==> src/rtl/btn_debounce_pulse_pkg.sv <==
// btn_debounce_pulse_pkg: debounce FSM state encodings and board-clock defaults
package btn_debounce_pulse_pkg;
  typedef enum logic [1:0] {
    IDLE         = 2'b00,
    PRESS_WAIT   = 2'b01,
    PRESSED      = 2'b10,
    RELEASE_WAIT = 2'b11
  } state_t;
  localparam int DEF_SYNC_STAGES   = 2;
  localparam int DEF_STABLE_CYCLES = 50000;
  localparam int DEF_CNT_W         = 16;
endpackage

==> src/rtl/bit_sync.sv <==
// bit_sync: multi-flop synchroniser for an asynchronous input with sync clear to a fixed level
module bit_sync #(
  parameter int   STAGES  = 2,
  parameter logic RST_VAL = 1'b0
) (
  input  logic clk,
  input  logic clr_n,
  input  logic d,
  output logic q
);
  logic [STAGES-1:0] ff;
  always_ff @(posedge clk)
    ff <= !clr_n ? {STAGES{RST_VAL}} : {ff[STAGES-2:0], d};
  assign q = ff[STAGES-1];
endmodule

==> src/rtl/btn_debounce_pulse.sv <==
// btn_debounce_pulse: synchronise and debounce a push-button into a level plus press/release pulses
module btn_debounce_pulse
  import btn_debounce_pulse_pkg::*;
#(
  parameter int   SYNC_STAGES   = DEF_SYNC_STAGES,
  parameter int   STABLE_CYCLES = DEF_STABLE_CYCLES,
  parameter int   CNT_W         = DEF_CNT_W,
  parameter logic ACTIVE_LOW    = 1'b1
) (
  input  logic clk,
  input  logic clr_n,
  input  logic btn_raw,
  output logic btn_level,
  output logic btn_press,
  output logic btn_release
);
  logic             q, s, done;
  state_t           st, nxt;
  logic [CNT_W-1:0] cnt, cnt_nxt;
  bit_sync #(.STAGES(SYNC_STAGES), .RST_VAL(ACTIVE_LOW)) u_sync (
    .clk(clk), .clr_n(clr_n), .d(btn_raw), .q(q)
  );
  assign s    = q ^ ACTIVE_LOW;
  assign done = cnt == CNT_W'(STABLE_CYCLES - 2);
  always_comb begin
    nxt     = st;
    cnt_nxt = '0;
    case (st)
      IDLE:         nxt = s ? PRESS_WAIT : IDLE;
      PRESS_WAIT: begin
        nxt     = !s ? IDLE : done ? PRESSED : PRESS_WAIT;
        cnt_nxt = (s && !done) ? cnt + 1'b1 : '0;
      end
      PRESSED:      nxt = s ? PRESSED : RELEASE_WAIT;
      RELEASE_WAIT: begin
        nxt     = s ? PRESSED : done ? IDLE : RELEASE_WAIT;
        cnt_nxt = (!s && !done) ? cnt + 1'b1 : '0;
      end
    endcase
  end
  always_ff @(posedge clk) begin
    if (!clr_n) begin
      st          <= IDLE;
      cnt         <= '0;
      btn_level   <= 1'b0;
      btn_press   <= 1'b0;
      btn_release <= 1'b0;
    end else begin
      st          <= nxt;
      cnt         <= cnt_nxt;
      btn_level   <= nxt == PRESSED || nxt == RELEASE_WAIT;
      btn_press   <= st == PRESS_WAIT && nxt == PRESSED;
      btn_release <= st == RELEASE_WAIT && nxt == IDLE;
    end
  end
endmodule

==> config.mk <==
export PLATFORM = asap7
export DESIGN_NAME = btn_debounce_pulse
export DESIGN_NICKNAME = d
export VERILOG_FILES = /design/src/rtl/btn_debounce_pulse_pkg.sv /design/src/rtl/bit_sync.sv /design/src/rtl/btn_debounce_pulse.sv
export SDC_FILE = /design/constraint.sdc
export NUM_CORES = 1
export LEC_CHECK = 0
export BUFFER_PORTS_ARGS = -buffer_cell BUFx2_ASAP7_75t_R
export CAP_MARGIN = 20
export CORE_MARGIN = 1
export CORE_UTILIZATION = 60
export CORNER = TC
export CTS_CLUSTER_DIAMETER = 30
export DETAILED_ROUTE_END_ITERATION = 8
export PLACE_DENSITY_LB_ADDON = 0.15
export SYNTH_ARGS = -nofsm -noshare
export SYNTH_HDL_FRONTEND = slang
export SYNTH_HIERARCHICAL = 1
export SYNTH_MINIMUM_KEEP_SIZE = 0
export SYNTH_SLANG_ARGS = --single-unit
==> constraint.sdc <==
# times in ps, capacitances in fF
create_clock -name clk -period 510 [get_ports clk]
set_input_delay 76.5 -clock clk [delete_from_list [all_inputs] [get_ports clk]]
set_output_delay 76.5 -clock clk [all_outputs]
set_load 10 [all_outputs]
==> metrics, run 1 <==
Combinational Power Share 2.1%; H-tree depth 1; largest net degree at the start of global routing 17; wire per inst 1.45 µm; setup TNS 0 ps; nets 124; Num CTS Buffers 3; Internal Pwr Total 0.0583 mW; simple-gate portion of the synthesized area 38.1%; GR Layer Usage M3 12.5%; period utilization 55.7%; skew final 4.54 ps; worst hold-check path type primary input to register; sequential share of power 67.8%; via count 1005; Power Dens Cells 4600 mW/mm²; Startpoint Class register; post-synthesis sequential area ratio 43.0%; Post-DRT Antenna Nets 0; GR peak layer M2; worst skew pair latency 48 ps; DP HPWL 170 µm; status finished clean; GR Layer Usage M4 1.77%; hold wc startpoint btn_raw; hold path depth 3; Tmin final 284 ps; Starting Density 62.5%; endpoints failing setup 0; DRT Pass-1 Iters 2; worst reg2reg path startpoint cnt[8]$_SDFF_PN0_; Peak Freq 3520 MHz; hold_buf cts 0; Synth area leaders DFFHQNx1 (43%), AND3x1 (7.0%), NAND2x1 (5.9%); RSZ-0062 raised after global routing false; transition time of the tightest slew-check pin 71.1 ps; Max IR drop VDD 0.00248 V; Fin. Hold Viols 0; setup bufs post-CTS 0; crit-path max FO 16; clk sink count 22; Psw 0.0168 mW; crit end category register; hold slack 37.3 ps; mapped cell area 14.9 µm²; Hold EP u_sync/ff[0]$_SDFF_PN1_; io pins 6; critical path class register to register; Synth warnings 33; r2r setup slk 226 ps; final wirelength 226 µm; Final GP Congestion 0.462; Yosys top cell by area DFFHQNx1; share of cells above drive strength 1 20.8%; largest family of logic cells by synthesized area simple AND/OR/NAND/NOR gates; DRC Markers 0; Sw Share 22.4%; adder-cell area share of the yosys netlist 0%; vias in the first global route 966; most common cell after layout, fill and taps aside DFFHQNx1; GRT Total Usage 6.17%; compound-gate portion of the synthesized area 8.11%; first-pass GRT wire length 396 µm; xor-xnor portion of the synthesized cell area 3.22%; CTS tree built; Mapped Nets 117; routing usage on M2 13.7%; commonest non-fill, non-tap cells in the layout DFFHQNx1 (22), INVx1 (18), AND3x1 (12), NAND2x1 (10); Horiz. Die Dim 6.99 µm; Lkg Pwr 13.3 nW; Unique masters post-synth 24; Final Core Density 68.4%; Worst R2R End cnt[15]$_SDFF_PN0_; Synth Register Bits 22; die area 48.8 µm²; number of fill cells in the layout 113; Slew Limit Fails 0; Synth Instances 114; total gr overflow 0; Die Ht 6.99 µm; Synth top area share 43.0%; Worst slew margin 77.8%; post-CTS sizing 0; depth of the worst register-to-register path 4; Antenna Cells 0; DR iter-0 viols 46; WP data arrival 332 ps; Core Area 23.9 µm²; area grow syn2layout 9.47%; row cnt 18; I/O Buffers 5; Crit path required time 558 ps; Longest Clk Path Bufs 2; Root Buffer BUFx2; Clock Power Share 30.1%; Mapped Avg Cell Area 0.131 µm²; CTS clk-pin slew, worst paths 39 ps; vias per std cell 6.44; Max Cap Violations 0
[cell type report]
cell class	instances	area, µm²	area share [%]
clock buffers	3	0.219	1.34
clock inverters	1	0.0729	0.446
inverters	19	0.846	5.17
multi-input cells	70	7.38	45.1
flip-flops and latches	22	6.42	39.3
well taps	36	1.05	6.42
repair buffers	5	0.365	2.23
[worst max path at each step]
stage                           start                    to
finish              cnt[8]$_SDFF_PN0_    cnt[15]$_SDFF_PN0_
global placement    cnt[8]$_SDFF_PN0_    cnt[15]$_SDFF_PN0_
floorplan           cnt[8]$_SDFF_PN0_  btn_level$_SDFF_PN0_
global route        cnt[8]$_SDFF_PN0_    cnt[15]$_SDFF_PN0_
detailed placement  cnt[8]$_SDFF_PN0_    cnt[15]$_SDFF_PN0_
CTS                 cnt[8]$_SDFF_PN0_    cnt[15]$_SDFF_PN0_
[power by group through the flow]
stage                     combinational (mW)  clock (mW)  sequential, mW
final                                0.00154      0.0226          0.0509
after global routing                 0.00161      0.0246          0.0509
after CTS                            0.00154      0.0229          0.0509
after detailed placement             0.00154           0          0.0533
after global placement               0.00150           0          0.0533
after floorplan                     0.000881           0          0.0533
[logic make-up (layout without fill, tap and decap cells)]
logic type	count (synthesis)	count (layout)
simple gates	59	59
flops	22	22
buf+inv	22	28
compound gates	8	8
xor+xnor	3	3
[metal layers]
| metal | up-vias | wire length, µm |
|---|---|---|
| M3 | 58 | 113 |
| M7 | - | 0 |
| M5 | 0 | 7 |
| M2 | 533 | 88 |
| M1 | 406 | - |
| M6 | 0 | 0 |
| M4 | 8 | 16 |
[through the flow]
| stage | cell area, µm² | power (mW) | worst slack (ps) | instances |
|---|---|---|---|---|
| 3_3_place_gp | 16.1 | 0.0548 | 236 | 152 |
| 2_1_floorplan | 14.9 | 0.0541 | 257 | 114 |
| 3_5_place_dp | 16.1 | 0.0548 | 233 | 152 |
| 5_1_grt | 16.3 | 0.0771 | 221 | 156 |
| 6_report | 16.3 | 0.0751 | 226 | 156 |
| 4_1_cts | 16.3 | 0.0754 | 228 | 156 |
[synthesized netlist by cell type, drive strengths merged]
master / n
DFFHQN: 22
INV: 19
AND3: 12
NAND2: 12
OR3: 8
OR4: 7
AND4: 6
OR5: 4
AND2: 3
BUF: 3
NOR2: 3
AO21: 2
AO31: 2
OA211: 2
OR2: 2
XOR2: 2
AND5: 1
NOR3: 1
OA31: 1
OAI21: 1
XNOR2: 1
[flip-flops by register name (all words and copies together), names as in the netlist]
signal / flops
u_sync/ff: 2
cnt: 16
btn_release: 1
btn_level: 1
st: 1
btn_press: 1
[worst max-delay path, cell delays in order (launching register included)]
cell and delay, ps:
DFFHQNx1 73, OR4x1 56, OR5x1 56, OA31x2 47
OA211x2 51
No activity file was read; power rests on OpenSTA's default activity.
==> run 2: changes to the inputs <==
Settings changed: ABC_AREA set to 1, CORE_UTILIZATION 60 to 55.
Clock period 510 ps to 240 ps, I/O delays scaled along.
==> run 2 against run 1 <==
Effect of this change:
- setup slack lost 220 ps
- largest power group unchanged
- combinational power grew to 3.5 times the previous value
- design area grew 45%
- largest cell class unchanged
- critical endpoint is now cnt[11]$_SDFF_PN0_
- sequential cell count unchanged
- non-clock buffer count rose by 25
- maximum frequency rose by 21%
- utilization grew 1.8 points
- final cell count up 42%
==> metrics, run 2 <==
status finished clean; Clock Power Share 32.2%; Num CTS Buffers 3; mapped cell area 19.7 µm²; Combinational Power Share 3.2%; Final GP Congestion 0.476; share of cells above drive strength 1 40.6%; vias in the first global route 1113; M3 wire len 139 µm; H-tree depth 1; crit end category register; GRT Total Usage 5.53%; Synth Register Bits 22; max incr delay on CP 73 ps; hold path depth 3; total gr overflow 0; DRC Markers 0; nets 184; Antenna Cells 0; Final Core Density 70.3%; I/O Buffers 5; Post-synth top cells DFFHQNx1 (22), NOR2x1 (20), NAND2x1 (18), INVx1 (17), NOR2x2 (10); Horiz. Die Dim 7.99 µm; skew final 4.71 ps; Max Cap Violations 0; area grow syn2layout 20.0%; crit-path cells NOR2x1, NAND2x1, NOR3x1, XOR2x2, NOR2x1; Slowest cell on crit path DFFHQNx1; Slew Limit Fails 0; transition time of the tightest slew-check pin 56.6 ps; Core Area 33.7 µm²; async set-reset flop share out of synthesis 0%; Tmin final 234 ps; most common cell after layout, fill and taps aside DFFHQNx1; Synth Instances 148; via count 1139; depth of the worst register-to-register path 5; post-synthesis sequential area ratio 32.5%; wire per inst 1.18 µm; largest register by flop count cnt; biggest regs cnt: 16 flops, u_sync/ff: 2 flops; largest net degree at the start of global routing 13; Peak Freq 4280 MHz; Startpoint Class register; first-pass GRT wire length 456 µm; Longest Clk Path Bufs 2; DRT Pass-1 Iters 2; die area 63.8 µm²; DR iter-0 viols 21; WP depth 5; post-placement cell area 22.7 µm²; DP HPWL 219 µm; critical path class register to register; clk sink count 22; io pins 6; CTS tree built; Unique masters post-synth 21; Buf/Inv on CP 0; Mapped Nets 151; Crit path required time 280 ps; Mapped Avg Cell Area 0.133 µm²; endpoints failing setup 0; vias per std cell 5.13; Top FF cell, synth DFFHQNx1; period utilization 97.5%; commonest non-fill, non-tap cells in the layout DFFHQNx1 (21), BUFx3 (20), NOR2x1 (19), INVx1 (17), NAND2x1 (16); Psw 0.0371 mW; most frequent cell after synthesis DFFHQNx1; WP data arrival 274 ps; Internal Pwr Total 0.131 mW; Synth area leaders DFFHQNx1 (33%), NOR2x1 (8.9%), NAND2x1 (8.0%); M4 WL 9 µm; Lkg Pwr 22.1 nW; Max IR drop VDD 0.00270 V; Root Buffer BUFx2; wl on M2 105 µm; worst skew pair latency 49 ps; sequential share of power 64.6%; Power Dens Cells 7090 mW/mm²; CTS clk-pin slew, worst paths 38 ps; Synth top area share 32.5%; Yosys top cell by area DFFHQNx1; Crit path max-delay family simple AND/OR/NAND/NOR gates; Starting Density 58.6%; Synth warnings 33; Design Area, Final 23.7 µm²; crit-path max FO 4; row cnt 21; Fin. Hold Viols 0; Worst slew margin 82.3%; max reg flops 16; final wirelength 263 µm; worst hold-check path type primary input to register; Post-DRT Antenna Nets 0; Sw Share 22.1%; Crit path top cell by count NOR2x1; Die Ht 7.99 µm
==> run 2: changes by cell type after synthesis, sizes merged, moves of 3 or more <==
| cell | before | now |
|---|---|---|
| AND4 | 6 | 1 |
| NAND2 | 12 | 27 |
| AO21 | 2 | 5 |
| XOR2 | 2 | 5 |
| AND3 | 12 | 3 |
| NOR3 | 1 | 4 |
| NAND3 | 0 | 9 |
| AOI21 | 0 | 8 |
| OR4 | 7 | 0 |
| NOR2 | 3 | 30 |
| OR5 | 4 | 0 |
| OR3 | 8 | 1 |
| INV | 19 | 22 |
==> run 2: worst paths after layout <==
path                            from  slack, ps                      end
max                cnt[0]$_SDFF_PN0_          6       cnt[11]$_SDFF_PN0_
min                            clr_n         16  u_sync/ff[1]$_SDFF_PN1_
max reg2reg        cnt[0]$_SDFF_PN0_          6       cnt[11]$_SDFF_PN0_
min reg2reg  u_sync/ff[0]$_SDFF_PN1_         49  u_sync/ff[1]$_SDFF_PN1_
==> run 2: per-layer routing <==
metal	part of all wire, %	vias to the layer above	track usage [%]
M4	3.4	9	1.14
M3	53	24	11.6
M2	40	588	11.4
M6	0	0	0
M5	3.4	0	2.79
M1	-	518	-
M7	0	-	0
==> run 2: worst register-to-register path: stages, from the launching register on <==
cell      delay (ps)
DFFHQNx1          73
NOR2x1            39
NAND2x1           35
NOR3x1            33
XOR2x2            36
NOR2x1            10
==> run 2: final cells by class <==
class | count | area [µm²]
Multi-Input combinational cell | 102 | 12.0
Fill cell | 168 | 10.0
Sequential cell | 22 | 6.43
Timing Repair Buffer | 30 | 2.60
Tap cell | 42 | 1.22
Inverter | 22 | 1.08
Clock buffer | 4 | 0.335
==> run 2: kinds of logic after synthesis <==
group / synth area share, %
buf+inv: 7.54
simple gates: 45.5
flops: 32.5
xor+xnor: 5.69
compound gates: 8.72
==> run 2: through the flow <==
stage | setup WS [ps] | TNS (ps) | hold slack (ps) | total power [mW] | instances
floorplan | 0.776 | 0 | 29.9 | 0.116 | 148
global placement | 4.49 | 0 | 50.1 | 0.118 | 211
detailed placement | 2.15 | 0 | 50.8 | 0.118 | 211
CTS | -0.0471 | -0.0471 | 0.186 | 0.169 | 217
global route | -1.66 | -2.08 | 14.8 | 0.171 | 222
finish | 6.09 | 0 | 16.1 | 0.168 | 222
==> run 2: power by group through the flow <==
stage	Sequential, mW	Clock (mW)	Combinational (mW)
after floorplan	0.113	0	0.00276
after global placement	0.113	0	0.00445
after detailed placement	0.113	0	0.00453
after CTS	0.108	0.0552	0.00507
after global routing	0.108	0.0575	0.00557
final	0.108	0.0540	0.00536
==> run 2: what timing repair did <==
action	CTS	global route
hold endpoints to repair	1	1
endpoints found under the setup margin	1	7
gates cloned	0	0
hold buffers	2	1
pin swaps	0	1
setup buffers	0	4
gates resized for setup	0	3
==> run 3: changes to the inputs <==
Settings changed: CORE_UTILIZATION 55 to 60.
Clock period 240 ps to 280 ps, I/O delays scaled along.
==> run 3 against run 2 <==
Effect of this change:
- via count shrank 1.1%
- power shrank 17%
- first-iteration DRC count is 67% lower
- design area decreased by 7.8%
- largest power group unchanged
- highest routed layer unchanged
==> metrics, run 3 (synthesis results as in run 2) <==
RSZ-0062 raised after global routing false; WP data arrival 302 ps; Sw Share 23.5%; via count 1127; period utilization 96.1%; Max IR drop VDD 0.00510 V; largest net degree at the start of global routing 16; largest register by flop count cnt; Combinational Power Share 2.7%; status finished clean; Horiz. Die Dim 7.73 µm; vias per std cell 5.55; I/O Buffers 5; area grow syn2layout 10.6%; Tmin final 269 ps; GRT Total Usage 5.93%; critical path class register to register; clk sink count 22; wl on M2 98 µm; Buf/Inv on CP 1; Clock Power Share 30.6%; Die Ht 7.73 µm; Crit path top cell by count NAND2x2; wire per inst 1.22 µm; post-CTS sizing 0; number of fill cells in the layout 166; max incr delay on CP 80 ps; Startpoint Class register; M4 WL 9 µm; Peak Freq 3720 MHz; Num CTS Buffers 3; Crit path required time 313 ps; Power Dens Cells 6370 mW/mm²; crit end category register; DR iter-0 viols 7; die area 59.8 µm²; Psw 0.0327 mW; hold slack 4.95 ps; io pins 6; M3 wire len 132 µm; Longest Clk Path Bufs 2; Fin. Hold Viols 0; row cnt 20; crit-path cells NAND2x2, INVx2, NAND2x2, NOR2x2, AOI21x1, NAND2x2, AOI21x1; endpoints failing setup 0; DRC Markers 0; Crit path max-delay family simple AND/OR/NAND/NOR gates; Inst Count DP 198; total gr overflow 0; post-placement cell area 21.5 µm²; most common cell after layout, fill and taps aside DFFHQNx1; final wirelength 248 µm; Slew Limit Fails 0; Max Cap Violations 0; Lkg Pwr 18.3 nW; Antenna Cells 0; Root Buffer BUFx2; sequential share of power 66.7%; Worst slew margin 63.4%; CTS clk-pin slew, worst paths 41 ps; first-pass GRT wire length 456 µm; worst skew pair latency 50 ps; biggest regs cnt: 16 flops, u_sync/ff: 2 flops; vias in the first global route 1120; max reg flops 16; worst hold-check path type primary input to register; Final GP Congestion 0.470; Starting Density 64.4%; non-filler cells, final 203; skew final 5.59 ps; share of cells above drive strength 1 31.9%; setup TNS 0 ps; Post-DRT Antenna Nets 0; Core Area 30.6 µm²; Design Area, Final 21.8 µm²; transition time of the tightest slew-check pin 117 ps; nets 167; Slowest cell on crit path DFFHQNx1; DP HPWL 211 µm; commonest non-fill, non-tap cells in the layout DFFHQNx1 (22), NOR2x1 (20), NAND2x1 (18), INVx1 (17), NOR2x2 (10); crit-path max FO 15; CTS tree built; Pwr Total 0.139 mW; Internal Pwr Total 0.106 mW; DRT Pass-1 Iters 2; H-tree depth 1
-- run 3: cell types whose count changed in the layout (fill, tap and decap cells not counted), sizes merged --
cell,previous run,this run
BUF,34,16
INV,22,23
-- run 3: final timing paths --
path	endpoint	cells past startpoint	start	slack [ps]
worst max register to register	cnt[14]$_SDFF_PN0_	7	cnt[4]$_SDFF_PN0_	11
worst max-delay path	cnt[14]$_SDFF_PN0_	7	cnt[4]$_SDFF_PN0_	11
worst min register to register	u_sync/ff[1]$_SDFF_PN1_	1	u_sync/ff[0]$_SDFF_PN1_	49
worst min-delay path	u_sync/ff[0]$_SDFF_PN1_	2	clr_n	5
-- run 3: power groups by stage --
stage	sequential [mW]	clock, mW	combinational [mW]
6_report	0.0928	0.0425	0.00376
5_1_grt	0.0928	0.0452	0.00392
4_1_cts	0.0928	0.0436	0.00375
3_5_place_dp	0.0971	0	0.00352
3_3_place_gp	0.0971	0	0.00345
2_1_floorplan	0.0971	0	0.00230
-- run 3: final cells by class --
cell class                 instances  area, µm²  share of cell area, %
clock inverter                     1     0.0729                  0.334
tap                               40       1.17                   5.34
multi-input combinational        102       11.8                   54.2
clock buffer                       3      0.219                   1.00
timing repair buffer              13       1.05                   4.81
inverter                          22       1.08                   4.94
sequential                        22       6.42                   29.4
-- run 3: through the flow --
step	setup WS [ps]	utilization, %
floorplan	35.3	-
CTS	14.4	71.3
finish	11.0	71.3
global placement	32.3	70.1
global route	3.02	71.3
detailed placement	24.2	70.1
-- run 3: routing by layer --
| metal | part of all wire, % | global-route usage [%] |
|---|---|---|
| M2 | 40 | 12.3 |
| M3 | 53 | 12.6 |
| M4 | 3.6 | 1.40 |
| M5 | 3.2 | 2.50 |
| M6 | 0 | 0 |
| M7 | 0 | 0 |
-- run 3: timing repair --
action	in CTS	in global routing
hold endpoints to repair	1	0
hold buffers	1	0
setup buffers	0	0
